File: src/rtl/spi_regmap_pkg.sv
// Shared constants and FSM state type for the SPI register-map front end.
package spi_regmap_pkg;

  localparam int unsigned CMD_W  = 8;
  localparam int unsigned ADDR_W = 7;
  localparam int unsigned RW_BIT = 7;

  typedef enum logic [1:0] {
    ST_IDLE,
    ST_CMD,
    ST_DATA
  } state_t;

endpackage

File: src/rtl/spi_sync_edge.sv
// Two-flop synchroniser plus a history flop; flags rising/falling edges of an async pin.
module spi_sync_edge (
  input  logic clk,
  input  logic rst,
  input  logic din,
  output logic rise,
  output logic fall
);

  logic s1, s2, s3;

  // Reset to 0 so a chip select already low at reset release never looks like a fresh fall.
  always_ff @(posedge clk or posedge rst) begin
    if (rst) begin
      s1 <= 1'b0;
      s2 <= 1'b0;
      s3 <= 1'b0;
    end else begin
      s1 <= din;
      s2 <= s1;
      s3 <= s2;
    end
  end

  assign rise = s2 & ~s3;
  assign fall = ~s2 & s3;

endmodule

File: src/rtl/spi_regmap_burst.sv
// SPI mode-0 slave register map: command byte, then burst of DATA_W-bit words with address auto-increment.
module spi_regmap_burst
  import spi_regmap_pkg::*;
#(
  parameter int unsigned         DATA_W   = 32,
  parameter int unsigned         NUM_REGS = 16,
  parameter logic [DATA_W-1:0]   RST_VAL  = '0
) (
  input  logic                         clk,
  input  logic                         rst,
  input  logic                         spi_sclk,
  input  logic                         spi_cs_n,
  input  logic                         spi_mosi,
  output logic                         spi_miso,
  output logic                         spi_miso_oe,
  output logic [NUM_REGS*DATA_W-1:0]   regs_o,
  output logic                         wr_stb_o,
  output logic [ADDR_W-1:0]            wr_addr_o,
  output logic                         rd_stb_o,
  output logic                         addr_err_o
);

  localparam int unsigned IDX_W = (NUM_REGS > 1) ? $clog2(NUM_REGS) : 1;
  localparam int unsigned CNT_W = 6;
  localparam logic [CNT_W-1:0] LAST_CMD  = CNT_W'(CMD_W - 1);
  localparam logic [CNT_W-1:0] LAST_DATA = CNT_W'(DATA_W - 1);

  logic sck_rise, sck_fall, cs_rise, cs_fall;
  logic mosi_s1, mosi_s;

  state_t              state;
  logic [CNT_W-1:0]    bit_cnt;
  logic [CMD_W-2:0]    cmd_sh;
  logic [ADDR_W-1:0]   addr;
  logic                is_write;
  logic [DATA_W-1:0]   shreg;
  logic [DATA_W-1:0]   regs [NUM_REGS];

  logic [ADDR_W-1:0]   load_addr;
  logic                load_ok;
  logic [DATA_W-1:0]   load_word;

  spi_sync_edge u_sync_sclk (
    .clk  (clk),
    .rst  (rst),
    .din  (spi_sclk),
    .rise (sck_rise),
    .fall (sck_fall)
  );

  spi_sync_edge u_sync_cs (
    .clk  (clk),
    .rst  (rst),
    .din  (spi_cs_n),
    .rise (cs_rise),
    .fall (cs_fall)
  );

  always_ff @(posedge clk or posedge rst) begin
    if (rst) begin
      mosi_s1 <= 1'b0;
      mosi_s  <= 1'b0;
    end else begin
      mosi_s1 <= spi_mosi;
      mosi_s  <= mosi_s1;
    end
  end

  // During the last command bit the address is not yet in cmd_sh; splice in the live MOSI bit.
  always_comb begin
    load_addr = (state == ST_CMD) ? {cmd_sh[ADDR_W-2:0], mosi_s} : addr;
    load_ok   = ({1'b0, load_addr} < (ADDR_W + 1)'(NUM_REGS));
    load_word = load_ok ? regs[load_addr[IDX_W-1:0]] : '0;
  end

  always_comb begin
    regs_o = '0;
    for (int unsigned n = 0; n < NUM_REGS; n++) begin
      regs_o[n*DATA_W +: DATA_W] = regs[n];
    end
  end

  always_ff @(posedge clk or posedge rst) begin
    if (rst) begin
      state       <= ST_IDLE;
      bit_cnt     <= '0;
      cmd_sh      <= '0;
      addr        <= '0;
      is_write    <= 1'b0;
      shreg       <= '0;
      spi_miso    <= 1'b0;
      spi_miso_oe <= 1'b0;
      wr_stb_o    <= 1'b0;
      wr_addr_o   <= '0;
      rd_stb_o    <= 1'b0;
      addr_err_o  <= 1'b0;
      for (int unsigned n = 0; n < NUM_REGS; n++) begin
        regs[n] <= RST_VAL;
      end
    end else begin
      wr_stb_o   <= 1'b0;
      rd_stb_o   <= 1'b0;
      addr_err_o <= 1'b0;
      if (cs_rise) begin
        state       <= ST_IDLE;
        spi_miso    <= 1'b0;
        spi_miso_oe <= 1'b0;
      end else begin
        case (state)
          ST_IDLE: begin
            if (cs_fall) begin
              state   <= ST_CMD;
              bit_cnt <= '0;
            end
          end
          ST_CMD: begin
            if (sck_rise) begin
              cmd_sh  <= {cmd_sh[CMD_W-3:0], mosi_s};
              bit_cnt <= bit_cnt + 1'b1;
              if (bit_cnt == LAST_CMD) begin
                state    <= ST_DATA;
                bit_cnt  <= '0;
                is_write <= cmd_sh[RW_BIT-1];
                if (cmd_sh[RW_BIT-1]) begin
                  addr <= load_addr;
                end else begin
                  shreg       <= load_word;
                  rd_stb_o    <= 1'b1;
                  addr_err_o  <= ~load_ok;
                  addr        <= load_addr + 1'b1;
                  spi_miso_oe <= 1'b1;
                end
              end
            end
          end
          ST_DATA: begin
            if (sck_rise) begin
              bit_cnt <= (bit_cnt == LAST_DATA) ? '0 : bit_cnt + 1'b1;
              if (is_write) begin
                shreg <= {shreg[DATA_W-2:0], mosi_s};
              end
              if (bit_cnt == LAST_DATA) begin
                addr <= addr + 1'b1;
                if (is_write) begin
                  if (load_ok) begin
                    regs[load_addr[IDX_W-1:0]] <= {shreg[DATA_W-2:0], mosi_s};
                    wr_stb_o  <= 1'b1;
                    wr_addr_o <= addr;
                  end else begin
                    addr_err_o <= 1'b1;
                  end
                end else begin
                  shreg      <= load_word;
                  rd_stb_o   <= 1'b1;
                  addr_err_o <= ~load_ok;
                end
              end
            end else if (sck_fall && !is_write) begin
              spi_miso <= shreg[DATA_W-1];
              shreg    <= {shreg[DATA_W-2:0], 1'b0};
            end
          end
          default: state <= ST_IDLE;
        endcase
      end
    end
  end

endmodule

File: config.mk
export PLATFORM = ihp-sg13g2
export DESIGN_NAME = spi_regmap_burst
export DESIGN_NICKNAME = d
export VERILOG_FILES = /design/src/rtl/spi_regmap_pkg.sv /design/src/rtl/spi_sync_edge.sv /design/src/rtl/spi_regmap_burst.sv
export SDC_FILE = /design/constraint.sdc
export NUM_CORES = 1
export LEC_CHECK = 0
export ABC_CLOCK_PERIOD_IN_PS = 13300
export BUFFER_PORTS_ARGS = -buffer_cell sg13g2_buf_1
export CAP_MARGIN = 25
export CORE_MARGIN = 20
export CORE_UTILIZATION = 40
export DETAILED_ROUTE_END_ITERATION = 12
export PLACE_DENSITY_LB_ADDON = 0.08
export SLEW_MARGIN = 25
export SYNTH_ARGS = -nofsm -noshare
export SYNTH_HDL_FRONTEND = slang
export SYNTH_HIERARCHICAL = 1
export SYNTH_SLANG_ARGS = --single-unit
File: constraint.sdc
create_clock -name clk -period 13.3 [get_ports clk]
set_clock_uncertainty 0.05 [all_clocks]
set_input_delay 0 -clock clk [delete_from_list [all_inputs] [get_ports clk]]
set_output_delay 0 -clock clk [all_outputs]
set_load 0.02 [all_outputs]
==> key figures, run 1 <==
Run status
  – Failing checks: max-fanout violations
  – Outcome: complete, but fails checks

Synthesis
  – Mapped cell area: 0.0531 mm²
  – Count leader, synth: mux2_1
  – Warning count from the yosys run: 5
  – Avg Cell Area, Syn: 22.6 µm²
  – Synth cell types: 35
  – Sequential cell area fraction in the yosys report: 54.2%
  – Top post-synthesis cells by count: mux2_1, dfrbpq_1, buf_1
  – Ranking of synthesized cells by area: dfrbpq_1, mux2_1, buf_8
  – Synth Flop Type: dfrbpq_1
  – Mapped Nets: 2,349
  – Top-area cell type share of the netlist area: 54.2%
  – Mapped Cells: 2,344
  – Cell type with the largest total area after synthesis: dfrbpq_1
  – Flops & latches, synth: 587

Routing
  – Initial DRC Count: 1,181
  – DR WL/cell: 52.5 µm
  – Via density: 7.06
  – 1st-pass router iterations: 5
  – Via count: 21,600
  – # DRC: 0
  – Routed Wire Length: 161 mm
  – Antenna-violating nets left: 0

Clock tree
  – Maximum clock path buffer count: 3
  – Clock transition at path regs: 0.03 ns
  – CTS buffer count: 91
  – Cts repair resizes: 0
  – Clock Latency Late Sink: 0.35 ns
  – Root Driver: buf_16
  – CTS tree: built
  – H-tree depth: 4
  – CTS sink cnt: 587

Floorplanning
  – DIE AREA: 0.163 mm²
  – Die Height: 404 µm
  – Initial Util: 40.6%
  – Rows: 95
  – Core Box Area: 0.131 mm²
  – Tapcells: 0
  – Num ports: 529
  – Chip width: 404 µm

Layout
  – Fillers: 7,420
  – Count of non-filler cells in the finished layout: 3,060
  – Post-layout nets: 3,060
  – ANT cells: 0
  – Share of layout cells above drive strength 1: 3.86%
  – Design Area, Final: 0.0605 mm²
  – Area growth syn-to-layout: 14.0%

Run
  – Max cap viols: 0

Placement
  – Dpl hpwl: 127 mm
  – Placed instance count: 2,956
  – Number of buffers inserted by port buffering: 528
  – Routability cong.: 0.589
  – Placed Area: 0.0560 mm²

Power and ir drop
  – Leakage: 4760 nW
  – Sequential Power Share: 56.6%
  – Switching portion of total power: 16.5%
  – P per Cell Area: 70.6 mW/mm²
  – Clock Power Share: 38.0%
  – VDD IR-drop max: 1000 µV
  – Combinational power share: 5.4%
  – P_sw: 703 µW
  – Cell Int Power: 3.56 mW
  – Pwr Total: 4.27 mW

STA
  – Highest clock rate: 305 MHz
  – Rel. slew slack: 51.4%
  – RSZ-0062 raised after global routing: no
  – Min cycle time layout: 3.28 ns
  – Max-fanout violation count: 1
  – Max-slew violations: 0
  – Setup_tns: 0 ns
  – # setup viols final: 0
  – Final Hold Fails: 0
  – Worst-Margin Slew: 1.22 ns
  – Fin crit share: 24.7%

Hold path
  – Path type of the worst min-delay path: input port to flip-flop

Critical path
  – Req. time, crit path: 13.45 ns
  – CP Capture Type: flip-flop
  – Worst Path Max Fanout: 8
  – WS Path Type: flip-flop to flip-flop
  – Crit path DAT: 3.43 ns
  – Type of origin of the critical path: flip-flop

Global route
  – Total gr overflow: 0
  – Antenna violations before repair: 0
  – Vias in the first global route: 22,700
  – Largest net degree at the start of global routing: 17
  – Gr usage total: 12.5%
  – Global-route wire length before repair: 221 mm
## registers in the layout (all words and copies together), names as in the netlist, 2 cells and up
name       flops
addr           7
shreg         32
state          2
wr_addr_o      7
regs_o       512
cmd_sh         7
bit_cnt        6
## cell type report
class	count	area [µm²]	area share (%)
Sequential cell	587	28800	47.5
Inverter	22	120	0.198
Timing Repair Buffer	892	6530	10.8
Multi-Input combinational cell	1461	20700	34.1
Clock buffer	98	4450	7.35
## per-stage QoR
step / setup WS [ns] / util [%] / hold slack, ns
floorplan: 3.29 / - / -0.0178
global placement: 10.24 / 42.8 / 0.0510
detailed placement: 10.15 / 42.8 / 0.0450
CTS: 10.14 / 46.3 / 0.00968
global route: 9.86 / 46.3 / 0.000701
finish: 10.02 / 46.3 / 0.0868
## worst paths after layout
kind,from,endpoint,slack (ns),cells after the start
max in group asynchronous,rst,regs_o[205]$_DFFE_PP0P_,10.40,13
hold / removal,spi_sclk,u_sync_sclk/s1$_DFF_PP0_,0.09,2
hold reg to reg,u_sync_cs/s1$_DFF_PP0_,u_sync_cs/s2$_DFF_PP0_,0.14,0
setup / recovery,bit_cnt[0]$_DFFE_PP0P_,shreg[12]$_DFFE_PP0P_,10.02,6
setup reg to reg,bit_cnt[0]$_DFFE_PP0P_,shreg[12]$_DFFE_PP0P_,10.02,6
min in group asynchronous,rst,u_sync_cs/s1$_DFF_PP0_,0.28,3
## logic make-up (layout without fill, tap and decap cells)
group | count (synthesis) | after routing | share of synthesized area [%]
AO/OA/AOI/OAI | 341 | 341 | 6.56
XOR/XNOR | 4 | 4 | 0.109
buffers and inverters | 296 | 1012 | 6.87
flip-flops | 587 | 587 | 54.2
multiplexers | 747 | 747 | 25.8
AND/OR/NAND/NOR | 369 | 369 | 6.42
## critical path, cell delays in order (launching register included)
cell and delay, ns:
dfrbpq_1 0.24, nand3_1 0.17, nor4_1 0.56, a22oi_1 0.63, nor4_1 1.09, a221oi_1 0.31, o21ai_1 0.08
## layer usage
layer | track usage (%) | routed length (µm) | vias to the layer above
Metal4 | 0.460 | 5100 | 6
Metal1 | - | - | 10300
Metal5 | 0 | 19 | -
Metal2 | 29.0 | 79500 | 10700
Metal3 | 21.2 | 76100 | 599
## timing repair
item / 4_1_cts / 5_1_grt
hold endpoints to repair: 12 / 2
setup buffers: 0 / 0
hold buffers: 4 / 2
## power by group through the flow
stage | combinational [mW] | sequential, mW | clock (mW)
after global placement | 0.227 | 2.43 | 0
after detailed placement | 0.228 | 2.43 | 0
after global routing | 0.246 | 2.41 | 1.69
after floorplan | 0.172 | 2.50 | 0
final | 0.231 | 2.41 | 1.62
after CTS | 0.229 | 2.41 | 1.63
## cells in the final DEF, fill, tap and decap left out, types with 6 or more instances in the layout
cell             n
a22oi_1        118
nor2_1          22
buf_1          886
nor2b_2         15
buf_16          98
a21o_1          11
o21ai_1        102
mux2_1         739
nor2b_1         18
a21oi_1         85
inv_1           22
nor3_1          17
nand2b_1        79
dlygate4sd3_1    6
mux4_1           8
nand3_1         13
nand2_1         96
and4_1          20
a221oi_1        25
and2_1          39
or2_1           13
dfrbpq_1       587
and3_1           9
nand4_1         15
No activity file was read; power rests on OpenSTA's default activity.
==> run 2: changes to the inputs <==
ABC_AREA = 1   (was not set)
ABC_CLOCK_PERIOD_IN_PS = 3200   (was 13300)
clock period = 3.2 ns   (was 13.3 ns; I/O delays follow)
==> key figures, run 2 <==
Power and ir drop
  – Sequential Power Share: 44.9%
  – P_sw: 7.57 mW
  – VDD IR-drop max: 19,400 µV
  – Clock Power Share: 28.7%
  – Combinational power share: 26.3%
  – Pwr Total: 23.7 mW
  – Switching portion of total power: 31.9%
  – Cell Int Power: 16.2 mW
  – Leakage: 5410 nW
  – P per Cell Area: 351 mW/mm²

Global route
  – Total gr overflow: 0
  – Largest net degree at the start of global routing: 17
  – Vias in the first global route: 31,200
  – Gr usage total: 13.3%
  – Global-route wire length before repair: 273 mm
  – Antenna violations before repair: 0

Layout
  – Count of non-filler cells in the finished layout: 5,003
  – Max reg flops: 512
  – Finished Core Util: 45.1%
  – Design Area, Final: 0.0676 mm²
  – ANT cells: 0
  – Area growth syn-to-layout: 11.6%
  – Post-layout nets: 5,003
  – Most frequent cells in the layout: nand2_1, buf_1, nand3_1, dfrbpq_1, nor2_1
  – Share of layout cells above drive strength 1: 9.25%
  – Commonest non-fill, non-tap cell in the layout: nand2_1

Synthesis
  – Ranking of synthesized cells by area: dfrbpq_1, nand2_1, nand3_1
  – Count leader, synth: nand2_1
  – Top-area cell type share of the netlist area: 47.5%
  – Flops & latches, synth: 587
  – Mapped cell area: 0.0606 mm²
  – Mapped Cells: 4,127
  – Warning count from the yosys run: 5
  – Top post-synthesis cells by count: nand2_1, nand3_1, dfrbpq_1
  – Sequential cell area fraction in the yosys report: 47.5%
  – Synth Flop Type: dfrbpq_1
  – Avg Cell Area, Syn: 14.7 µm²
  – Synth cell types: 30
  – Mapped Nets: 4,132
  – Cell type with the largest total area after synthesis: dfrbpq_1

Routing
  – Via density: 6.11
  – # DRC: 0
  – Via count: 30,600
  – Routed Wire Length: 193 mm
  – Metal4 Wirelength: 5.45 mm
  – DR WL/cell: 38.6 µm
  – Metal3 WL: 92.4 mm
  – Antenna-violating nets left: 0
  – 1st-pass router iterations: 4
  – Initial DRC Count: 1,783
  – Routed length on Metal2: 95.4 mm

STA
  – Worst-Margin Slew: 0.782 ns
  – Highest clock rate: 353 MHz
  – Setup_tns: 0 ns
  – RSZ-0062 raised after global routing: no
  – Worst hold margin: 0.0769 ns
  – Max-slew violations: 0
  – Min cycle time layout: 2.83 ns
  – Fin crit share: 88.4%
  – Worst setup margin: 0.370 ns
  – Final Hold Fails: 0
  – Rel. slew slack: 68.8%
  – Max-fanout violation count: 1
  – # setup viols final: 0

Placement
  – Number of buffers inserted by port buffering: 528
  – Pre-CTS WS: 0.386 ns
  – Routability cong.: 0.559
  – Dpl hpwl: 154 mm
  – Placed instance count: 4,900
  – Placed Area: 0.0631 mm²

Critical path
  – WS Path Type: flip-flop to flip-flop
  – WP buf/inv: 4
  – CP Cell Sequence: nand2_2 -> buf_1 -> nand2_1 -> nand2_1 -> nor2_1 -> buf_1 -> buf_1 -> buf_1 -> nand3_1 -> nand2_1
  – CP peak stage delay: 0.70 ns
  – Cell mode on critical path: buf_1
  – Worst Path Max Fanout: 8
  – CP Capture Type: flip-flop
  – Type of origin of the critical path: flip-flop
  – Crit path max-delay cell type: nor2_1
  – Critical path's top delay family: simple AND/OR/NAND/NOR gates
  – Crit path DAT: 3.00 ns
  – Req. time, crit path: 3.37 ns

Clock tree
  – Maximum clock path buffer count: 3
  – Hold Buf Count CTS: 5
  – Clock transition at path regs: 0.02 ns
  – CTS buffer count: 91
  – CTS tree: built
  – Root Driver: buf_16
  – CTS sink cnt: 587
  – H-tree depth: 4
  – Clock Latency Late Sink: 0.35 ns
  – Post-CTS Setup Inserts: 0
  – Cts repair resizes: 0

Floorplanning
  – Tapcells: 0
  – Core Box Area: 0.150 mm²
  – Die Height: 429 µm
  – Chip width: 429 µm
  – Num ports: 529
  – Initial Util: 40.4%
  – DIE AREA: 0.184 mm²
  – Rows: 102

Run
  – Max cap viols: 0

Run status
  – Failing checks: max-fanout violations
  – Outcome: complete, but fails checks

Hold path
  – Path type of the worst min-delay path: input port to flip-flop
-- run 2: cell count changes after synthesis, moves of 67 or more --
cell      previous run  this run
nor2_1              22       370
nand2_2              0       277
buf_1              124        44
nand2b_1            79        12
a22oi_1            118        17
nand2_1             96      1478
nand3_1             13       752
buf_2               53       169
mux2_1             739         4
-- run 2: power by group through the flow --
| stage | clock [mW] | combinational (mW) | sequential, mW |
|---|---|---|---|
| after CTS | 6.84 | 6.20 | 10.7 |
| final | 6.82 | 6.25 | 10.7 |
| after detailed placement | 0 | 6.17 | 10.7 |
| after global routing | 7.10 | 6.84 | 10.7 |
| after floorplan | 0 | 4.08 | 10.6 |
| after global placement | 0 | 6.21 | 10.7 |
-- run 2: layout make-up --
cell class | count | area [µm²]
clock buffers | 98 | 4450
fillers | 9434 | 82300
inverters | 67 | 401
multi-input cells | 3090 | 25300
flip-flops and latches | 587 | 28800
repair buffers | 1161 | 8670
-- run 2: logic make-up after synthesis --
family,after synthesis,synth area share (%)
compound gates,122,1.88
xor+xnor,2,0.0479
buf+inv,450,10.7
flops,587,47.5
mux,4,0.120
simple gates,2962,39.7
-- run 2: routing by layer --
layer / GRT usage, % / up-vias / share of wire, %
Metal5: 0 / - / 0.020
Metal4: 0.206 / 4 / 2.8
Metal3: 22.9 / 641 / 48
Metal2: 30.9 / 14600 / 49
Metal1: - / 15300 / -
-- run 2: final timing paths --
check,start,to,slack (ns),cells after the start
setup / recovery,state[0]$_DFFE_PP0P_,regs_o[225]$_DFFE_PP0P_,0.37,10
hold / removal,spi_cs_n,u_sync_cs/s1$_DFF_PP0_,0.08,2
setup reg to reg,state[0]$_DFFE_PP0P_,regs_o[225]$_DFFE_PP0P_,0.37,10
hold reg to reg,u_sync_sclk/s1$_DFF_PP0_,u_sync_sclk/s2$_DFF_PP0_,0.15,0
max in group asynchronous,rst,regs_o[29]$_DFFE_PP0P_,1.71,7
min in group asynchronous,rst,u_sync_sclk/s2$_DFF_PP0_,0.31,3
==> run 3: changes to the inputs <==
BUFFER_PORTS_ARGS = not set   (was -buffer_cell sg13g2_buf_1)
DONT_BUFFER_PORTS = 1   (was not set)
==> key figures, run 3 (same netlist as run 2, synthesis figures left out) <==
Critical path
  – Crit path DAT: 2.97 ns
  – Type of origin of the critical path: flip-flop
  – CP peak stage delay: 0.49 ns
  – R2R Path Start: state[0]$_DFFE_PP0P_
  – CP Cell Sequence: nand2_2 -> buf_1 -> buf_1 -> nand2_1 -> nand2_1 -> nor2_1 -> buf_8 -> buf_8 -> buf_1 -> buf_1 -> nand2_1 -> nand2_1 -> nor2_1 -> nor2_1 -> nor2_1 -> nand2_1 -> nand2_1 -> a21oi_1
  – CP Capture Type: flip-flop
  – Req. time, crit path: 3.37 ns
  – Register-to-register setup slack: 0.40 ns
  – Cell mode on critical path: nand2_1
  – R2R cell count: 18
  – WS Path Type: flip-flop to flip-flop
  – Worst Path Max Fanout: 8
  – Crit path max-delay cell type: nor2_1
  – Worst reg2reg path endpoint: shreg[9]$_DFFE_PP0P_

Placement
  – Dpl hpwl: 151 mm
  – Placed Area: 0.0591 mm²
  – Number of buffers inserted by port buffering: 0
  – Routability cong.: 0.547

Clock tree
  – Cts repair resizes: 0
  – Hold Buf Count CTS: 7
  – CTS tree: built
  – Maximum clock path buffer count: 3
  – CTS sink cnt: 587
  – Post-CTS Setup Inserts: 0
  – Clock transition at path regs: 0.03 ns
  – H-tree depth: 4
  – Clock Latency Late Sink: 0.35 ns
  – Root Driver: buf_16
  – CTS buffer count: 91

Global route
  – Largest net degree at the start of global routing: 17
  – Gr usage total: 13.1%
  – Total gr overflow: 0
  – Global-route wire length before repair: 265 mm
  – Antenna violations before repair: 1
  – Vias in the first global route: 29,100

STA
  – Worst-Margin Slew: 0.879 ns
  – Min cycle time layout: 2.80 ns
  – Final Hold Fails: 0
  – Setup_tns: 0 ns
  – Highest clock rate: 357 MHz
  – RSZ-0062 raised after global routing: no
  – Rel. slew slack: 65.0%
  – Fin crit share: 87.6%
  – # setup viols final: 0
  – Max-slew violations: 0
  – Max-fanout violation count: 1

Floorplanning
  – Rows: 102
  – Initial Util: 40.4%
  – Tapcells: 0
  – Core Box Area: 0.150 mm²
  – DIE AREA: 0.184 mm²
  – Die Height: 429 µm
  – Chip width: 429 µm
  – Num ports: 529

Routing
  – DR WL/cell: 43.0 µm
  – Routed Wire Length: 192 mm
  – Via count: 28,900
  – Antenna-violating nets left: 0
  – 1st-pass router iterations: 5
  – Via density: 6.48
  – Initial DRC Count: 1,676
  – # DRC: 0

Power and ir drop
  – Leakage: 5630 nW
  – Combinational power share: 26.5%
  – P per Cell Area: 374 mW/mm²
  – Cell Int Power: 16.2 mW
  – VDD IR-drop max: 12,100 µV
  – Switching portion of total power: 31.9%
  – Clock Power Share: 28.8%
  – P_sw: 7.62 mW
  – Sequential Power Share: 44.7%

Run status
  – Failing checks: max-fanout violations
  – Outcome: complete, but fails checks

Layout
  – Share of layout cells above drive strength 1: 10.1%
  – Post-layout nets: 4,462
  – Design Area, Final: 0.0637 mm²
  – Area growth syn-to-layout: 5.20%
  – Most frequent cells in the layout: nand2_1, nand3_1, dfrbpq_1, buf_1, nor2_1
  – Max reg flops: 512
  – Commonest non-fill, non-tap cell in the layout: nand2_1
  – Fillers: 9,531

Hold path
  – Hold Crit Start: u_sync_sclk/s1$_DFF_PP0_
  – Path type of the worst min-delay path: flip-flop to flip-flop
  – WHS Endpoint: u_sync_sclk/s2$_DFF_PP0_
  – Hold Path Cell Cnt: 0

Run
  – Max cap viols: 0
[run 3: cell types whose count changed in the layout (fill, tap and decap cells not counted), sizes merged]
cell / delta
buf: -543
dlygate4sd3: +2
antennanp: +1
[run 3: cell type report]
class / count / area, µm² / area share [%]
flip-flops and latches: 587 / 28800 / 45.1
clock buffers: 98 / 4450 / 6.98
multi-input cells: 3090 / 25300 / 39.7
repair buffers: 620 / 4790 / 7.52
inverters: 67 / 401 / 0.629
diodes: 1 / 5.44 / 0.00854
[run 3: power by group through the flow]
stage	logic, mW	clock network (mW)	registers [mW]
after floorplan	4.08	0	10.6
after CTS	6.26	6.87	10.7
after detailed placement	6.24	0	10.7
final	6.32	6.87	10.7
after global placement	6.26	0	10.7
after global routing	6.87	7.13	10.7
[run 3: worst max-delay path by stage]
stage                              start                     to  slack [ns]  cells past startpoint
floorplan                            rst    addr[0]$_DFFE_PP0P_        0.46                      1
global route        state[0]$_DFFE_PP0P_   shreg[5]$_DFFE_PP0P_        0.13                     17
finish              state[0]$_DFFE_PP0P_   shreg[9]$_DFFE_PP0P_        0.40                     18
CTS                 state[1]$_DFFE_PP0P_   shreg[5]$_DFFE_PP0P_        0.36                     18
global placement    state[0]$_DFFE_PP0P_  shreg[21]$_DFFE_PP0P_        0.43                     17
detailed placement  state[0]$_DFFE_PP0P_   shreg[5]$_DFFE_PP0P_        0.38                     17
[run 3: stage by stage]
stage / total power, mW / cells / hold slack, ns / utilization [%] / setup slack, ns
final: 23.8 / 4463 / 0.148 / 42.5 / 0.398
after global routing: 24.7 / 4462 / 0.153 / 42.5 / 0.132
after CTS: 23.8 / 4462 / 0.149 / 42.5 / 0.364
after detailed placement: 17.0 / 4357 / -0.0174 / 39.5 / 0.380
after global placement: 17.0 / 4357 / -0.0172 / 39.5 / 0.434
after floorplan: 14.6 / 4127 / -0.0178 / - / 0.457
[run 3: critical path: cells and delay by family, from the launching register on]
family / cells / cell delay, ns
buffers and inverters: 6 / 0.99
flip-flops: 1 / 0.25
AND/OR/NAND/NOR: 11 / 1.33
AO/OA/AOI/OAI: 1 / 0.07
[run 3: metal layers]
layer	vias up	global-route usage [%]	wire (µm)
Metal1	14200	-	-
Metal2	14100	29.8	94100
Metal3	582	23.1	93300
Metal4	12	0.261	4560
Metal5	-	0	71
